This run uses the IHP SG13G2 PDK with a modified .lib file. The gates' delay, capacitance and power values were changed, so the results differ from those of the original IHP SG13G2. The other PDK files (.lef, .gds, wire RC) are unchanged.

## src/rtl/multicycle_controller.sv

```systemverilog
// Multicycle MIPS-style control unit.
// A Moore FSM walks each instruction through fetch, decode and its execute and
// write-back phases. Memory phases wait for mem_ready. Reset blanks every write enable.
module multicycle_controller (
    input  logic       clk,
    input  logic       reset,
    input  logic [5:0] OPCode,
    input  logic       Zero,
    input  logic       mem_ready,
    output logic       IorD,
    output logic       IRWrite,
    output logic       PCWrite,
    output logic       MemWrite,
    output logic       RegWrite,
    output logic       RegDist,
    output logic       MemToReg,
    output logic       ALUSrcA,
    output logic [1:0] ALUSrcB,
    output logic [1:0] PCSrc,
    output logic [1:0] ALUOp,
    output logic       illegal_op,
    output logic [3:0] state
);

    typedef enum logic [3:0] {
        S_FETCH  = 4'd0,
        S_DECODE = 4'd1,
        S_MEMADR = 4'd2,
        S_MEMRD  = 4'd3,
        S_MEMWB  = 4'd4,
        S_MEMWR  = 4'd5,
        S_RTEX   = 4'd6,
        S_ALUWB  = 4'd7,
        S_BEQ    = 4'd8,
        S_ADDIEX = 4'd9,
        S_ANDIEX = 4'd10,
        S_IMMWB  = 4'd11,
        S_JUMP   = 4'd12
    } state_t;

    localparam logic [5:0] OP_LW   = 6'b100011;
    localparam logic [5:0] OP_SW   = 6'b101011;
    localparam logic [5:0] OP_RTYP = 6'b000000;
    localparam logic [5:0] OP_BEQ  = 6'b000100;
    localparam logic [5:0] OP_ADDI = 6'b001000;
    localparam logic [5:0] OP_ANDI = 6'b001100;
    localparam logic [5:0] OP_J    = 6'b000010;

    state_t state_r;
    state_t next_state;

    // Write enables before the reset override.
    logic irwrite_raw;
    logic pcwrite_raw;
    logic memwrite_raw;
    logic regwrite_raw;
    logic illegal_raw;

    assign state = state_r;

    // State register with synchronous reset back to FETCH.
    always_ff @(posedge clk) begin
        if (reset) begin
            state_r <= S_FETCH;
        end else begin
            state_r <= next_state;
        end
    end

    // Next-state selection and per-state control outputs (Moore, with ready/Zero qualified enables).
    always_comb begin
        next_state   = state_r;
        IorD         = 1'b0;
        RegDist      = 1'b0;
        MemToReg     = 1'b0;
        ALUSrcA      = 1'b0;
        ALUSrcB      = 2'b00;
        PCSrc        = 2'b00;
        ALUOp        = 2'b00;
        irwrite_raw  = 1'b0;
        pcwrite_raw  = 1'b0;
        memwrite_raw = 1'b0;
        regwrite_raw = 1'b0;
        illegal_raw  = 1'b0;
        case (state_r)
            S_FETCH: begin
                ALUSrcB     = 2'b01;
                irwrite_raw = mem_ready;
                pcwrite_raw = mem_ready;
                if (mem_ready) begin
                    next_state = S_DECODE;
                end else begin
                    next_state = S_FETCH;
                end
            end
            S_DECODE: begin
                // Precompute the branch target into ALUOut while decoding.
                ALUSrcB = 2'b11;
                case (OPCode)
                    OP_LW, OP_SW: next_state = S_MEMADR;
                    OP_RTYP:      next_state = S_RTEX;
                    OP_BEQ:       next_state = S_BEQ;
                    OP_ADDI:      next_state = S_ADDIEX;
                    OP_ANDI:      next_state = S_ANDIEX;
                    OP_J:         next_state = S_JUMP;
                    default: begin
                        next_state  = S_FETCH;
                        illegal_raw = 1'b1;
                    end
                endcase
            end
            S_MEMADR: begin
                ALUSrcA = 1'b1;
                ALUSrcB = 2'b10;
                if (OPCode == OP_LW) begin
                    next_state = S_MEMRD;
                end else begin
                    next_state = S_MEMWR;
                end
            end
            S_MEMRD: begin
                IorD = 1'b1;
                if (mem_ready) begin
                    next_state = S_MEMWB;
                end else begin
                    next_state = S_MEMRD;
                end
            end
            S_MEMWB: begin
                MemToReg     = 1'b1;
                regwrite_raw = 1'b1;
                next_state   = S_FETCH;
            end
            S_MEMWR: begin
                // MemWrite is held for the whole access, stalls included.
                IorD         = 1'b1;
                memwrite_raw = 1'b1;
                if (mem_ready) begin
                    next_state = S_FETCH;
                end else begin
                    next_state = S_MEMWR;
                end
            end
            S_RTEX: begin
                ALUSrcA    = 1'b1;
                ALUOp      = 2'b10;
                next_state = S_ALUWB;
            end
            S_ALUWB: begin
                RegDist      = 1'b1;
                regwrite_raw = 1'b1;
                next_state   = S_FETCH;
            end
            S_BEQ: begin
                ALUSrcA     = 1'b1;
                ALUOp       = 2'b01;
                PCSrc       = 2'b01;
                pcwrite_raw = Zero;
                next_state  = S_FETCH;
            end
            S_ADDIEX: begin
                ALUSrcA    = 1'b1;
                ALUSrcB    = 2'b10;
                next_state = S_IMMWB;
            end
            S_ANDIEX: begin
                ALUSrcA    = 1'b1;
                ALUSrcB    = 2'b10;
                ALUOp      = 2'b11;
                next_state = S_IMMWB;
            end
            S_IMMWB: begin
                regwrite_raw = 1'b1;
                next_state   = S_FETCH;
            end
            S_JUMP: begin
                PCSrc       = 2'b10;
                pcwrite_raw = 1'b1;
                next_state  = S_FETCH;
            end
            default: begin
                next_state = S_FETCH;
            end
        endcase
    end

    // Reset overrides every write enable so an interrupted instruction leaves no side effects.
    always_comb begin
        if (reset) begin
            IRWrite    = 1'b0;
            PCWrite    = 1'b0;
            MemWrite   = 1'b0;
            RegWrite   = 1'b0;
            illegal_op = 1'b0;
        end else begin
            IRWrite    = irwrite_raw;
            PCWrite    = pcwrite_raw;
            MemWrite   = memwrite_raw;
            RegWrite   = regwrite_raw;
            illegal_op = illegal_raw;
        end
    end

endmodule

```

## config.mk

```make
export PLATFORM = ihp-sg13g2
export DESIGN_NAME = multicycle_controller
export DESIGN_NICKNAME = d
export VERILOG_FILES = /design/src/rtl/multicycle_controller.sv
export SDC_FILE = /design/constraint.sdc
export NUM_CORES = 1
export LEC_CHECK = 0
export ABC_AREA = 1
export ABC_CLOCK_PERIOD_IN_PS = 800
export BUFFER_PORTS_ARGS = -buffer_cell sg13g2_buf_1
export CAP_MARGIN = 5
export CELL_PAD_IN_SITES_DETAIL_PLACEMENT = 0
export CELL_PAD_IN_SITES_GLOBAL_PLACEMENT = 1
export CORE_AREA = 20 20 83 86
export DETAILED_ROUTE_END_ITERATION = 16
export DIE_AREA = 0 0 103 106
export LIB_FILES = /design/modified/sg13g2_stdcell_typ_1p20V_25C.lib
export PLACE_DENSITY_LB_ADDON = 0.25
export SLEW_MARGIN = 0
export SYNTH_ARGS = -nofsm -noshare
export SYNTH_HDL_FRONTEND = slang
export SYNTH_SLANG_ARGS = --single-unit
```

## constraint.sdc

```tcl
create_clock -name clk -period 0.8 [get_ports clk]
set_input_delay 0.12 -clock clk [delete_from_list [all_inputs] [get_ports clk]]
set_output_delay 0.12 -clock clk [all_outputs]
set_load 0.03 [all_outputs]
```

## ihp-sg13g2_excerpts/config.mk

```make
# Excerpt of ihp-sg13g2/config.mk
# A value set with ?= is a default, which the design's own settings replace.
export DONT_USE_CELLS += \
sg13g2_lgcp_1 \
sg13g2_sighold \
sg13g2_slgcp_1 \
sg13g2_dfrbp_2
export MIN_ROUTING_LAYER    ?= Metal2
export MAX_ROUTING_LAYER    ?= Metal5
```

## ihp-sg13g2_excerpts/tech.lef

```lef
# Excerpt of ihp-sg13g2/lef/sg13g2_tech.lef
LAYER Metal1
  TYPE ROUTING ;
  DIRECTION HORIZONTAL ;
  PITCH 0.42 ;
  WIDTH 0.16 ;
END Metal1
LAYER Metal2
  TYPE ROUTING ;
  DIRECTION VERTICAL ;
  PITCH 0.48 ;
  WIDTH 0.20 ;
END Metal2
LAYER Metal3
  TYPE ROUTING ;
  DIRECTION HORIZONTAL ;
  PITCH 0.42 ;
  WIDTH 0.20 ;
END Metal3
LAYER Metal4
  TYPE ROUTING ;
  DIRECTION VERTICAL ;
  PITCH 0.48 ;
  WIDTH 0.20 ;
END Metal4
LAYER Metal5
  TYPE ROUTING ;
  DIRECTION HORIZONTAL ;
  PITCH 0.42 ;
  WIDTH 0.20 ;
END Metal5
# Excerpt of ihp-sg13g2/lef/sg13g2_stdcell.lef
SITE CoreSite
  CLASS CORE ;
  SIZE 0.48 BY 3.78 ;
END CoreSite
```

## ihp-sg13g2_excerpts/setRC.tcl

```tcl
# Excerpt of ihp-sg13g2/setRC.tcl
# kohm/um and pF/um, for estimates until the routed wires are extracted.
set_layer_rc -layer Metal2 -resistance 2.53519E-03 -capacitance 1.69121E-04
set_layer_rc -layer Metal3 -resistance 1.54329E-03 -capacitance 1.82832E-04
set_layer_rc -layer Metal4 -resistance 6.31424E-04 -capacitance 1.66454E-04
set_layer_rc -layer Metal5 -resistance 6.84051E-04 -capacitance 8.57431E-05
set_wire_rc -signal -resistance 2.07259E-03 -capacitance 1.73072E-04
set_wire_rc -clock -resistance 2.48603E-03 -capacitance 1.44812E-04
```

## ihp-sg13g2_excerpts/modified/cells.lib

```liberty
/* Modified .lib (not the original IHP SG13G2 values) */
/* Excerpt of the modified library that the flow read. Cells: for some kinds of gate, the type with
   the most total area after synthesis of the first run. Some cells of the worst setup path after
   synthesis of the first run are included. Some of that path's arcs have their delay table, with
   only the index points near the path's slews and loads. The other tables are samples, cut to their
   first index points. Everything else is left out. */
/* /design/modified/sg13g2_stdcell_typ_1p20V_25C.lib (modified) */
library (sg13g2_stdcell_typ_1p20V_25C) {
  delay_model : table_lookup;
  capacitive_load_unit (1,pf);
  leakage_power_unit : "1pW";
  time_unit : "1ns";
  voltage_unit : "1V";
  nom_voltage : 1.2;
  power_lut_template (POWER_7x7ds1) {
    variable_1 : input_transition_time;
    variable_2 : total_output_net_capacitance;
  }
  lu_table_template (TIMING_DELAY_7x7ds1) {
    variable_1 : input_net_transition;
    variable_2 : total_output_net_capacitance;
  }
  power_lut_template (passive_POWER_7x1ds1) {
    variable_1 : input_transition_time;
  }
  cell (sg13g2_a21oi_1) {
    area : 9.072;
    cell_leakage_power : 56.0937;
    pin (Y) {
      direction : "output";
      function : "!((A1*A2)+B1)";
      timing () {
        related_pin : "A1";
        timing_sense : negative_unate;
        timing_type : combinational;
        cell_rise (TIMING_DELAY_7x7ds1) {
          index_1 ("0.0186, 0.0966");
          index_2 ("0.001, 0.0234, 0.039");
          values ( \
            "0.032368, 0.123305, 0.185428", \
            "0.050127, 0.145702, 0.208117" \
          );
        }
      }
    }
    pin (A1) {
      direction : "input";
      capacitance : 0.00286322;
    }
    pin (A2) {
      direction : "input";
      capacitance : 0.00289702;
    }
    pin (B1) {
      direction : "input";
      capacitance : 0.00273438;
    }
  }
  cell (sg13g2_dfrbpq_1) {
    area : 48.9888;
    cell_leakage_power : 408.413;
    pin (Q) {
      direction : "output";
      function : "IQ";
      timing () {
        related_pin : "CLK";
        timing_sense : non_unate;
        timing_type : rising_edge;
        cell_rise (TIMING_DELAY_7x7ds1) {
          index_1 ("0.0186, 0.0966");
          index_2 ("0.039, 0.0648");
          values ( \
            "0.172167, 0.218882", \
            "0.197037, 0.24352" \
          );
        }
      }
    }
    pin (CLK) {
      direction : "input";
      capacitance : 0.00282507;
      internal_power () {
        rise_power (passive_POWER_7x1ds1) {
          index_1 ("0.0186, 0.0966, 0.174");
          values ( \
            "0.0086165, 0.00831519, 0.00833578" \
          );
        }
      }
    }
    pin (D) {
      direction : "input";
      capacitance : 0.00144801;
    }
    pin (RESET_B) {
      direction : "input";
      capacitance : 0.00518839;
    }
    ff (IQ,IQN) {
      clear : "RESET_B'";
      clocked_on : "CLK";
      next_state : "D";
    }
  }
  cell (sg13g2_inv_1) {
    area : 5.4432;
    cell_leakage_power : 34.0217;
    pin (Y) {
      direction : "output";
      function : "!(A)";
      timing () {
        related_pin : "A";
        timing_sense : negative_unate;
        timing_type : combinational;
        cell_fall (TIMING_DELAY_7x7ds1) {
          index_1 ("0.0186, 0.0966, 0.174");
          index_2 ("0.001, 0.0234");
          values ( \
            "0.0178954, 0.0649334", \
            "0.0357158, 0.106065", \
            "0.0453661, 0.136706" \
          );
        }
      }
    }
    pin (A) {
      direction : "input";
      capacitance : 0.00321154;
    }
  }
  cell (sg13g2_nand2_1) {
    area : 7.2576;
    cell_leakage_power : 39.8103;
    pin (Y) {
      direction : "output";
      function : "!(A*B)";
      timing () {
        related_pin : "A";
        timing_sense : negative_unate;
        timing_type : combinational;
        cell_rise (TIMING_DELAY_7x7ds1) {
          index_1 ("0.0186, 0.0966");
          index_2 ("0.001, 0.0234, 0.039");
          values ( \
            "0.0154482, 0.059065, 0.0884653", \
            "0.0297198, 0.0880688, 0.118518" \
          );
        }
      }
      internal_power () {
        related_pin : "B";
        rise_power (POWER_7x7ds1) {
          index_1 ("0.0186, 0.0966, 0.174");
          index_2 ("0.001, 0.0234");
          values ( \
            "0.00157288, 0.00169185", \
            "0.00144987, 0.00158208", \
            "0.00154368, 0.00153236" \
          );
        }
      }
    }
    pin (A) {
      direction : "input";
      capacitance : 0.00369399;
    }
    pin (B) {
      direction : "input";
      capacitance : 0.00381199;
    }
  }
  cell (sg13g2_nor2_1) {
    area : 7.2576;
    cell_leakage_power : 82.0943;
    pin (Y) {
      direction : "output";
      function : "!(A+B)";
      timing () {
        related_pin : "B";
        timing_sense : negative_unate;
        timing_type : combinational;
        cell_rise (TIMING_DELAY_7x7ds1) {
          index_1 ("0.0186, 0.0966");
          index_2 ("0.001, 0.0234, 0.039");
          values ( \
            "0.0230384, 0.109125, 0.167685", \
            "0.0379069, 0.132072, 0.190698" \
          );
        }
      }
      internal_power () {
        related_pin : "B";
        rise_power (POWER_7x7ds1) {
          index_1 ("0.0186, 0.0966");
          index_2 ("0.001, 0.0234");
          values ( \
            "0.00270526, 0.00321125", \
            "0.00260423, 0.00290449" \
          );
        }
      }
    }
    pin (A) {
      direction : "input";
      capacitance : 0.00328393;
    }
    pin (B) {
      direction : "input";
      capacitance : 0.00315258;
    }
  }
  cell (sg13g2_nor2_2) {
    area : 10.8864;
    pin (Y) {
      direction : "output";
      function : "!(A+B)";
      timing () {
        related_pin : "B";
        timing_sense : negative_unate;
        timing_type : combinational;
        cell_rise (TIMING_DELAY_7x7ds1) {
          index_1 ("0.0186, 0.0966");
          index_2 ("0.001, 0.0234");
          values ( \
            "0.0201896, 0.0645562", \
            "0.0335302, 0.0866073" \
          );
        }
      }
    }
    pin (A) {
      direction : "input";
      capacitance : 0.00626759;
    }
    pin (B) {
      direction : "input";
      capacitance : 0.00605267;
    }
  }
  cell (sg13g2_nor2b_1) {
    area : 9.072;
    pin (Y) {
      direction : "output";
      function : "!(A+!B_N)";
      timing () {
        related_pin : "A";
        timing_sense : negative_unate;
        timing_type : combinational;
        cell_fall (TIMING_DELAY_7x7ds1) {
          index_1 ("0.0966, 0.174, 0.3294, 0.6408");
          index_2 ("0.001, 0.0234, 0.039");
          values ( \
            "0.0280015, 0.0778622, 0.102234", \
            "0.0354128, 0.100198, 0.128812", \
            "0.0446935, 0.133607, 0.170488", \
            "0.0566924, 0.182495, 0.232742" \
          );
        }
      }
    }
    pin (A) {
      direction : "input";
      capacitance : 0.00315736;
    }
    pin (B_N) {
      direction : "input";
      capacitance : 0.0024472;
    }
  }
  cell (sg13g2_nor3_1) {
    area : 9.072;
    pin (Y) {
      direction : "output";
      function : "!(A+B+C)";
      timing () {
        related_pin : "C";
        timing_sense : negative_unate;
        timing_type : combinational;
        cell_rise (TIMING_DELAY_7x7ds1) {
          index_1 ("0.0186, 0.0966");
          index_2 ("0.0234, 0.039, 0.0648");
          values ( \
            "0.166337, 0.255136, 0.40175", \
            "0.185458, 0.274606, 0.421622" \
          );
        }
      }
    }
    pin (A) {
      direction : "input";
      capacitance : 0.00325186;
    }
    pin (B) {
      direction : "input";
      capacitance : 0.00326404;
    }
    pin (C) {
      direction : "input";
      capacitance : 0.00313066;
    }
  }
  cell (sg13g2_o21ai_1) {
    area : 9.072;
    cell_leakage_power : 72.1848;
    pin (Y) {
      direction : "output";
      function : "!((A1+A2)*B1)";
      timing () {
        related_pin : "A1";
        timing_sense : negative_unate;
        timing_type : combinational;
        cell_rise (TIMING_DELAY_7x7ds1) {
          index_1 ("0.0186, 0.0966");
          index_2 ("0.001, 0.0234, 0.039");
          values ( \
            "0.0427786, 0.143121, 0.21183", \
            "0.0610229, 0.16386, 0.23275" \
          );
        }
      }
    }
    pin (A1) {
      direction : "input";
      capacitance : 0.00337155;
    }
    pin (A2) {
      direction : "input";
      capacitance : 0.0033406;
    }
    pin (B1) {
      direction : "input";
      capacitance : 0.00320963;
    }
  }
  cell (sg13g2_tiehi) {
    area : 7.2576;
    cell_leakage_power : 34.259;
    pin (L_HI) {
      direction : "output";
      function : "1";
    }
  }
  cell (sg13g2_xor2_1) {
    area : 14.5152;
    cell_leakage_power : 90.5603;
    pin (X) {
      direction : "output";
      function : "(A^B)";
      timing () {
        related_pin : "A";
        timing_sense : non_unate;
        timing_type : combinational;
        cell_rise (TIMING_DELAY_7x7ds1) {
          index_1 ("0.0186, 0.0966");
          index_2 ("0.001, 0.0234, 0.039");
          values ( \
            "0.0317121, 0.10296, 0.151758", \
            "0.0471634, 0.120834, 0.169791" \
          );
        }
      }
    }
    pin (A) {
      direction : "input";
      capacitance : 0.00614744;
    }
    pin (B) {
      direction : "input";
      capacitance : 0.0054951;
    }
  }
}
```

The following results are with the modified .lib, not the original.
## Word level (Yosys, flattened, before mapping)

Cells that the tools add are included.

| operators by class | value |
|---|---|
| reduce and logical (&&, ||, !) cells | 9 |
| mux-type cells | 24 |
| equal/unequal tests | 18 |

Operators with widths:

| kind | number |
|---|---|
| case mux 4 bit (7 select lines) | 1 |
| case mux 4 bit (6 select lines) | 1 |
| == test 4 bit (second input constant) | 5 |
| == test 4 x 3 -> 1 bit (second input constant) | 4 |
| 2-to-1 mux 1 bit | 15 |
| == test 6 x 4 -> 1 bit (second input constant) | 2 |
| == test 6 bit (second input constant) | 2 |
| case mux 2 bit (3 select lines) | 2 |
| 2-to-1 mux 3 bit | 3 |
| == test 4 x 2 -> 1 bit (second input constant) | 2 |
| OR reduction 7 bit | 1 |
| == test 6 x 2 -> 1 bit (second input constant) | 1 |
| == test 6 x 3 -> 1 bit (second input constant) | 1 |
| zero test 6 bit | 1 |
| OR reduction 2 bit | 3 |
| OR reduction 3 bit | 2 |
| OR reduction 5 bit | 1 |
| == test 4 x 1 -> 1 bit (second input constant) | 1 |
| zero test 4 bit | 1 |
| case mux 2 bit (2 select lines) | 1 |
| case mux 1 bit (3 select lines) | 1 |

| storage, ports and cells | value |
|---|---|
| register bits | 4 |
| logic and storage cells | 52 |
| output and inout port bits | 19 |

## Logic depth before layout (Yosys ltp)

Gate-level depths: netlist of the first run.

| logic depth | value |
|---|---|
| word-level depth | 5 |
| gate-level depth with buffers | 8 |

## Worst setup path before layout of the first run

Ideal clock, no wire load.

| timing path | value |
|---|---|
| kind | register to output |
| from | register state_r[2], in the netlist state[2] |
| to | output RegWrite |
| required time | 680 ps |
| cell stages (with the launch flop) | 7 |
| slack | -72 ps |
| arrival | 752 ps |
| buffers on the path | 0 |
| cells stage by stage | dfrbpq_1 -> inv_1 -> nor2_2 -> inv_1 -> nor2_1 -> nor2b_1 -> nor3_1 |

| between the ends | value |
|---|---|
| cells in the longest elaborated chain, start to end | 4 |

RTL lines:

| element | line | RTL |
|---|---|---|
| from (decl) | 49 | `state_t state_r;` |
| from (signal assigned) | 66 | `state_r <= next_state;` |
| == test 4 bit / == test 4 x 3 -> 1 bit (equally long branches) | 85 | `case (state_r)` |
| OR reduction 3 bit (no line) * | n/a |  |
| 2-to-1 mux 1 bit * | 85 |  |
| 2-to-1 mux 1 bit * | 189 | `if (reset) begin` |
| to (decl) | 14 | `output logic RegWrite,` |

Mark *: on every way between the ends. The rest lies on a longest branch, timed or not.

## Final worst setup path of the first run

| timing path | value |
|---|---|
| from | register state_r[1], in the netlist state[1] |
| to | output illegal_op |

| between the ends | value |
|---|---|
| cells in the longest elaborated chain, start to end | 3 |

RTL lines:

| element | line | RTL |
|---|---|---|
| == test 4 x 1 -> 1 bit | 85 |  |
| 2-to-1 mux 1 bit | 85 |  |
| 2-to-1 mux 1 bit | 189 |  |
| to (decl) | 21 | `output logic illegal_op,` |

No other way between the ends.

## The excerpt's cells in the synthesized netlist of the first run

Instances and area:

| cell | number | area of all instances (sq um) |
|---|---|---|
| dfrbpq_1 | 4 | 196.0 |
| nand2_1 | 19 | 137.9 |
| nor2_1 | 17 | 123.4 |
| nor2_2 | 9 | 98.0 |
| inv_1 | 15 | 81.6 |
| nor2b_1 | 7 | 63.5 |
| a21oi_1 | 6 | 54.4 |
| nor3_1 | 6 | 54.4 |
| o21ai_1 | 3 | 27.2 |
| xor2_1 | 1 | 14.5 |
| tiehi | 1 | 7.3 |
| other types (8) | 12 | 132.5 |
| total | 100 | 990.7 |

## Worst setup path after synthesis of the first run, arc by arc

Ideal clock, no wire load.

| launch | value |
|---|---|
| kind | register to output |
| launch clock arrival | 0.0000 ns |

Arc by arc:

| cell | pins | edge in and out | slew at the input (ns) | fanout | load (pF) | arc delay (ns) | output arrival (ns) |
|---|---|---|---|---|---|---|---|
| dfrbpq_1 | CLK->Q | rise->rise | 0.0000 | 6 | 0.0519 | 0.1896 | 0.1896 |
| inv_1 | A->Y | rise->fall | 0.1412 | 2 | 0.0092 | 0.0714 | 0.2610 |
| nor2_2 | B->Y | fall->rise | 0.0509 | 3 | 0.0113 | 0.0477 | 0.3086 |
| inv_1 | A->Y | rise->fall | 0.0459 | 3 | 0.0090 | 0.0438 | 0.3525 |
| nor2_1 | B->Y | fall->rise | 0.0347 | 2 | 0.0332 | 0.1508 | 0.5033 |
| nor2b_1 | A->Y | rise->fall | 0.1862 | 1 | 0.0030 | 0.0422 | 0.5455 |
| nor3_1 | C->Y | fall->rise | 0.0300 | 1 | 0.0300 | 0.2067 | 0.7522 |

| end of the path | value |
|---|---|
| arrival | 0.7522 ns |
| required time | 0.6800 ns |
| slack | -0.0722 ns |

The following results are with the modified .lib, not the original.
==> impl_results.md, run 1 <==
- Max-fanout violation count: 0
- Vias per inst: 4.69
- Metal2 Use GR: 10.2%
- Number of global-route vias before repair: 689
- Top-area cell type share of the netlist area: 19.8%
- Int Pwr: 0.366 mW
- Crit path required time: 680 ps
- Tap Cells: 0
- R2R Setup Slk: 190 ps
- Period minus WS final: 740 ps
- Critical Path Stages: 6
- Max-slew headroom at the worst pin: 95.4%
- Syn avg cell area: 9.91 um^2
- PwrDens: 372 nW/um^2
- DR WL/cell: 17.8 um
- Grt Metal3 use: 4.51%
- CTS clock-pin slew for the worst setup and hold paths: 20 ps
- DR iter-0 viols: 36
- Seq cells post-synth: 4
- Crit. End Element: primary output
- Fraction of layout cells with a size suffix above 1: 20.3%
- H-tree Lvls: 1
- Cell count after synthesis: 100
- Antenna fix cells: 0
- Port bufs: 28
- Core Footprint: 3770 um^2
- GRT overflow: 0
- Comb power frac: 27.0%
- Ports: 29
- RR Endpoint: state[3]
- Worst Tran Pin Value: 115 ps
- Metal4 wire len: 27 um
- WP buf/inv: 2
- Total GRT Usage: 3.45%
- RSZ-0062 raised after global routing: true
- Setup TNS: 0 ps
- Hold path depth: 4
- Layout Nets: 155
- Routed Antenna Nets: 0
- Hold Violations, Final: 0
- Tcrit/Tclk final: 92.4%
- Drt first pass iters: 4
- Root buffer cell: buf_2
- First-pass GRT wire length: 4.12 mm
- Dominant cells by area after synthesis: dfrbpq_1 (20%), nand2_1 (14%), nor2_1 (12%)
- Sequential-to-total area share from yosys stat: 19.8%
- # fillers: 284
- Clk sinks: 4
- RD Place Congestion: 0.517
- DR WL Metal3: 1.01 mm
- Metal2 wire length: 1.51 mm
- Status: complete, no violations
- Sequential Power Share: 44.6%
- Final Skew: 0.174 ps
- Placed cell area: 1240 um^2
- Min-delay worst type: primary input to flop
- Num rows: 16
- Worst-skew pair later-pin latency: 100 ps
- Largest register FFs: 4
- Setup violators final: 0
- Cell family with most CP delay: simple AND/OR/NAND/NOR gates
- CTS buffer count: 3
- Peak per-stage delay on the critical path: 150 ps
- Initial antenna violation count: 0
- NetSw: 0.133 mW
- Mapped Area: 991 um^2
- CTS Buffer Depth: 2
- DIE WIDTH: 103 um
- Leak: 90.8 nW
- CTS tree: done
- Synth-to-layout area growth: 35.5%
- WHS Endpoint: state[3]
- Hold_sp: OPCode[0]
- Cell variety after synth: 19
- Worst path slowest cell: dfrbpq_1
- Initial Util: 26.2%
- CP Launch Type: flop
- Worst path arrival time: 620 ps
- Synth warn: 1
- # DRC: 0
- Sw Share: 26.7%
- Die area: 10900 um^2
- Slew Limit Fails: 0
- Finished Cell Area: 1340 um^2
- Vias post-DR: 670
- R2R cell count: 7
- Die height: 106 um
- Clk network pwr share: 28.4%
- Final WL: 2.54 mm
- Area leader, netlist: dfrbpq_1
- Crit-path max FO: 6
- Largest net degree at the start of global routing: 8
- Detail Placement HPWL: 2.28 mm
- Worst IR drop on VDD: 0.00287 V
- Max Cap Viol: 0
- Crit path kind: flop to primary output
- Metal4 usage: 0%
- Worst r2r src: state[2]
- Cell Chain, Critical Path: inv_2 -> nand2_1 -> nor2_2 -> nand2b_2 -> nor4_2 -> buf_2
- GR peak layer: Metal2
- Maximum clock frequency: 1350 MHz
-- per-layer routing --
layer	up-vias	part of all wire (%)
Metal1	393	-
Metal2	271	59
Metal3	6	40
Metal4	0	1.1
Metal5	-	0
-- repair_timing --
action                                  in CTS  in global routing
setup buffers                                0                  8
endpoints found under the setup margin       3                  7
cloned                                       0                  0
hold buffers                                 0                  0
gates resized for setup                      3                  5
pin swaps                                    0                  4
-- power by group through the flow --
stage	Clock, mW	Combinational [mW]	Sequential [mW]
2_1_floorplan	0	0.0780	0.226
3_3_place_gp	0	0.128	0.223
3_5_place_dp	0	0.128	0.223
4_1_cts	0.144	0.130	0.221
5_1_grt	0.152	0.150	0.224
6_report	0.142	0.135	0.223
-- worst max-delay path by stage --
stage | startpoint | endpoint | slack [ps]
finish | state[1] | illegal_op | 60
CTS | state[2] | illegal_op | -10
global placement | state[0] | PCWrite | 80
detailed placement | state[2] | illegal_op | 80
floorplan | state[2] | RegWrite | -6
global route | state[3] | PCWrite | -6
-- stage by stage --
stage	total power [mW]	utilization, %	instances	hold WS (ps)	setup slack (ps)
3_3_place_gp	0.351	32.8	132	322	82.0
5_1_grt	0.526	35.6	143	256	-5.81
2_1_floorplan	0.304	-	103	238	-5.72
6_report	0.499	35.6	143	239	60.5
3_5_place_dp	0.351	32.8	132	319	77.0
4_1_cts	0.495	33.7	135	240	-10.8
-- synthesized netlist by cell type, drive strengths merged --
cell type	n
nor2b	7
nor4	1
nand2b	2
nand3	4
inv	18
nor3	6
nor2	26
a21oi	7
dfrbpq	4
nand2	19
nand4	1
o21ai	3
xor2	1
tiehi	1
-- worst min-delay path: stages --
cell     delay, ps
buf_1           70
nor3_1          50
o21ai_1         50
a21oi_1         30
-- final cells by class --
cell class              instances  area, um^2  area share (%)
inverters                      18         107            7.97
repair buffers                 37         276            20.5
clock buffers                   3        27.2            2.03
multi-input cells              77         702            52.3
flip-flops and latches          4         201            15.0
tie cells                       4        29.0            2.16
-- cells by family (layout without fill, tap and decap cells) --
kind of cell	after synthesis	after routing	synth area share [%]
flops	4	4	19.8
compound gates	10	10	9.71
simple gates	66	66	57.5
xor+xnor	1	1	1.47
other cells	1	4	0.733
buf+inv	18	58	10.8
-- placed cells by master (no fill, tap or decap), drive strengths merged --
cell type  count
nand2b         2
tiehi          4
dfrbpq         4
nor4           1
buf           40
o21ai          3
nand3          4
nor3           6
nor2b          7
nand2         19
nor2          26
xor2           1
a21oi          7
nand4          1
inv           18
No activity file was read; power rests on OpenSTA's default activity.
==> run 2, diff against run 1 <==
--- a/config.mk
+++ b/config.mk
@@ -6,7 +6,7 @@
 export NUM_CORES = 1
 export LEC_CHECK = 0
 export ABC_AREA = 1
-export ABC_CLOCK_PERIOD_IN_PS = 800
+export ABC_CLOCK_PERIOD_IN_PS = 900
 export BUFFER_PORTS_ARGS = -buffer_cell sg13g2_buf_1
 export CAP_MARGIN = 5
 export CELL_PAD_IN_SITES_DETAIL_PLACEMENT = 0
==> constraint.sdc (replaced) <==
create_clock -name clk -period 0.9 [get_ports clk]
set_input_delay 0.135 -clock clk [delete_from_list [all_inputs] [get_ports clk]]
set_output_delay 0.135 -clock clk [all_outputs]
set_load 0.03 [all_outputs]
The following results are with the modified .lib, not the original.
==> run 2 against run 1 <==
Critical endpoint is now PCWrite. Design area is 5.9% lower. Sequential share of layout area up 0.66 points. Clock skew up 1.4 ps. Hold slack improved by 20 ps. Die area did not move. Global-route usage rose by 0.13 points.
==> impl_results.md, run 2 (synthesis gave the netlist of run 1 again) <==
- Finished Cell Area: 1260 um^2 (-5.9%)
- Maximum clock frequency: 1220 MHz
- Max-fanout violation count: 0 (unchanged)
- Worst Tran Pin Value: 115 ps (+0.194 ps)
- WHS: 259 ps (+19.5 ps)
- Num rows: 16 (unchanged)
- Final WS setup: 83.6 ps (+23.1 ps)
- Tap Cells: 0 (unchanged)
- Detail Placement HPWL: 2.26 mm (-0.66%)
- Core Footprint: 3770 um^2 (unchanged)
- Die area: 10900 um^2 (unchanged)
- Hold Violations, Final: 0 (unchanged)
- Metal2 wire length: 1.50 mm (-0.33%)
- # DRC: 0 (unchanged)
- Crit path kind: flop to primary output
- Initial antenna violation count: 0 (unchanged)
- Die height: 106 um (unchanged)
- Root buffer cell: buf_2
- Register Area: 198 um^2 (-1.8%)
- Max-slew headroom at the worst pin: 95.4% (about the same)
- H-tree Lvls: 1 (unchanged)
- Placed cell area: 1220 um^2 (-1.8%)
- Vias per inst: 4.90 (+4.5%)
- Largest register FFs: 4 (unchanged)
- Worst path arrival time: 680 ps (+60 ps)
- Tcrit/Tclk final: 90.7%
- Routed Antenna Nets: 0 (unchanged)
- Final Skew: 1.61 ps (+1.44 ps)
- Metal4 wire len: 2 um (-93%)
- Status: complete, no violations
- CTS Buffer Depth: 2 (unchanged)
- Setup violators final: 0 (unchanged)
- Setup TNS: 0 ps (unchanged)
- Synth-to-layout area growth: 27.5%
- Leak: 92.2 nW (+1.5%)
- Fraction of layout cells with a size suffix above 1: 15.4% (-4.8 points)
- Ports: 29 (unchanged)
- Crit. End Element: primary output
- Worst-skew pair later-pin latency: 100 ps (about the same)
- DR WL Metal3: 1.06 mm (+5.1%)
- Highest routed layer: Metal4
- RSZ-0062 raised after global routing: false
- Hold_sp: mem_ready
- Max Cap Viol: 0 (unchanged)
- Layout Nets: 148 (-4.5%)
- Port bufs: 28 (unchanged)
- CTS clock-pin slew for the worst setup and hold paths: 20 ps (about the same)
- Crit path required time: 760 ps (+80 ps)
- First-pass GRT wire length: 4.38 mm (+6.5%)
- Drt first pass iters: 4 (unchanged)
- Crit-path max FO: 5 (-1)
- Min-delay worst type: primary input to flop
- # fillers: 294 (+3.5%)
- Multi-input gate area: 680 um^2 (-3.1%)
- Worst r2r src: state[3]
- CTS tree: done
- Number of global-route vias before repair: 734 (+6.5%)
- Critical Path Source: state[3]
- DIE WIDTH: 103 um (unchanged)
- DR iter-0 viols: 44 (+22%)
- Commonest non-fill, non-tap cells in the layout: buf_1 (28), nand2_1 (19), nor2_1 (17)
- RD Place Congestion: 0.521 (+0.60%)
- Vias post-DR: 666 (-0.60%)
- Initial Util: 26.2% (unchanged)
- Util after Layout: 33.5% (-2.1 points)
- Total GRT Usage: 3.58% (+0.13 points)
- Worst IR drop on VDD: 0.00393 V (+37%)
- Commonest non-fill, non-tap cell in the layout: buf_1
- Clk sinks: 4 (unchanged)
- CP Launch Type: flop
- Final WL: 2.56 mm (+0.83%)
- PwrDens: 343 nW/um^2 (-7.8%)
- Largest net degree at the start of global routing: 8 (unchanged)
- DR WL/cell: 18.8 um (+6.0%)
- CTS buffer count: 3 (unchanged)
- Worst slack, placed: 138 ps (+61.1 ps)
- GRT overflow: 0 (unchanged)
- Slew Limit Fails: 0 (unchanged)
- Period minus WS final: 816 ps
- Antenna fix cells: 0 (unchanged)
[run 2: cell count changes in the layout (fill, tap and decap cells not counted), moves of 2 or more]
cell / delta
buf_2: -2
buf_1: -5
nor3_2: -2
nor3_1: +2
dfrbpq_1: +2
dfrbpq_2: -2
[run 2: area by class of cell]
type / instances / share of cell area (%)
Sequential cell: 4 / 15.7
Inverter: 18 / 8.48
Multi-Input combinational cell: 77 / 53.9
Clock buffer: 3 / 2.16
Tie cell: 4 / 2.30
Timing Repair Buffer: 30 / 17.5
[run 2: power by group]
part	internal [mW]	switching [mW]	total, mW
sequential	0.192	0.00485	0.197
clock	0.0832	0.0426	0.126
combinational	0.0431	0.0671	0.110
total	0.318	0.115	0.433
[run 2: critical path, cell delays in order, from the launching register on]
cell and delay (ps):
dfrbpq_1 160, inv_1 60, nor2_2 60, nand2_1 60, inv_1 50, nand2_1 30, a21oi_1 50, buf_1 120
[run 2: layer usage]
metal	vias up	GRT usage (%)
Metal3	2	4.77
Metal2	284	10.4
Metal1	380	-
Metal4	0	0
Metal5	-	0
[run 2: path summary, 6_finish.rpt]
check                  end  slack, ps  cells after the start
setup / recovery   PCWrite         80                      7
hold / removal    state[2]        260                      4
setup reg to reg  state[1]        290                      8
hold reg to reg   state[3]        310                      3
[run 2: timing repair]
action                     CTS  global route
resized for setup            0             3
setup endpoints to repair    0             2
hold buffers                 0             0
setup buffers                0             2
[run 2: through the flow]
| stage | power (mW) | std cells |
|---|---|---|
| floorplan | 0.270 | 103 |
| global placement | 0.309 | 131 |
| finish | 0.433 | 136 |
| detailed placement | 0.308 | 131 |
| CTS | 0.434 | 134 |
| global route | 0.455 | 136 |
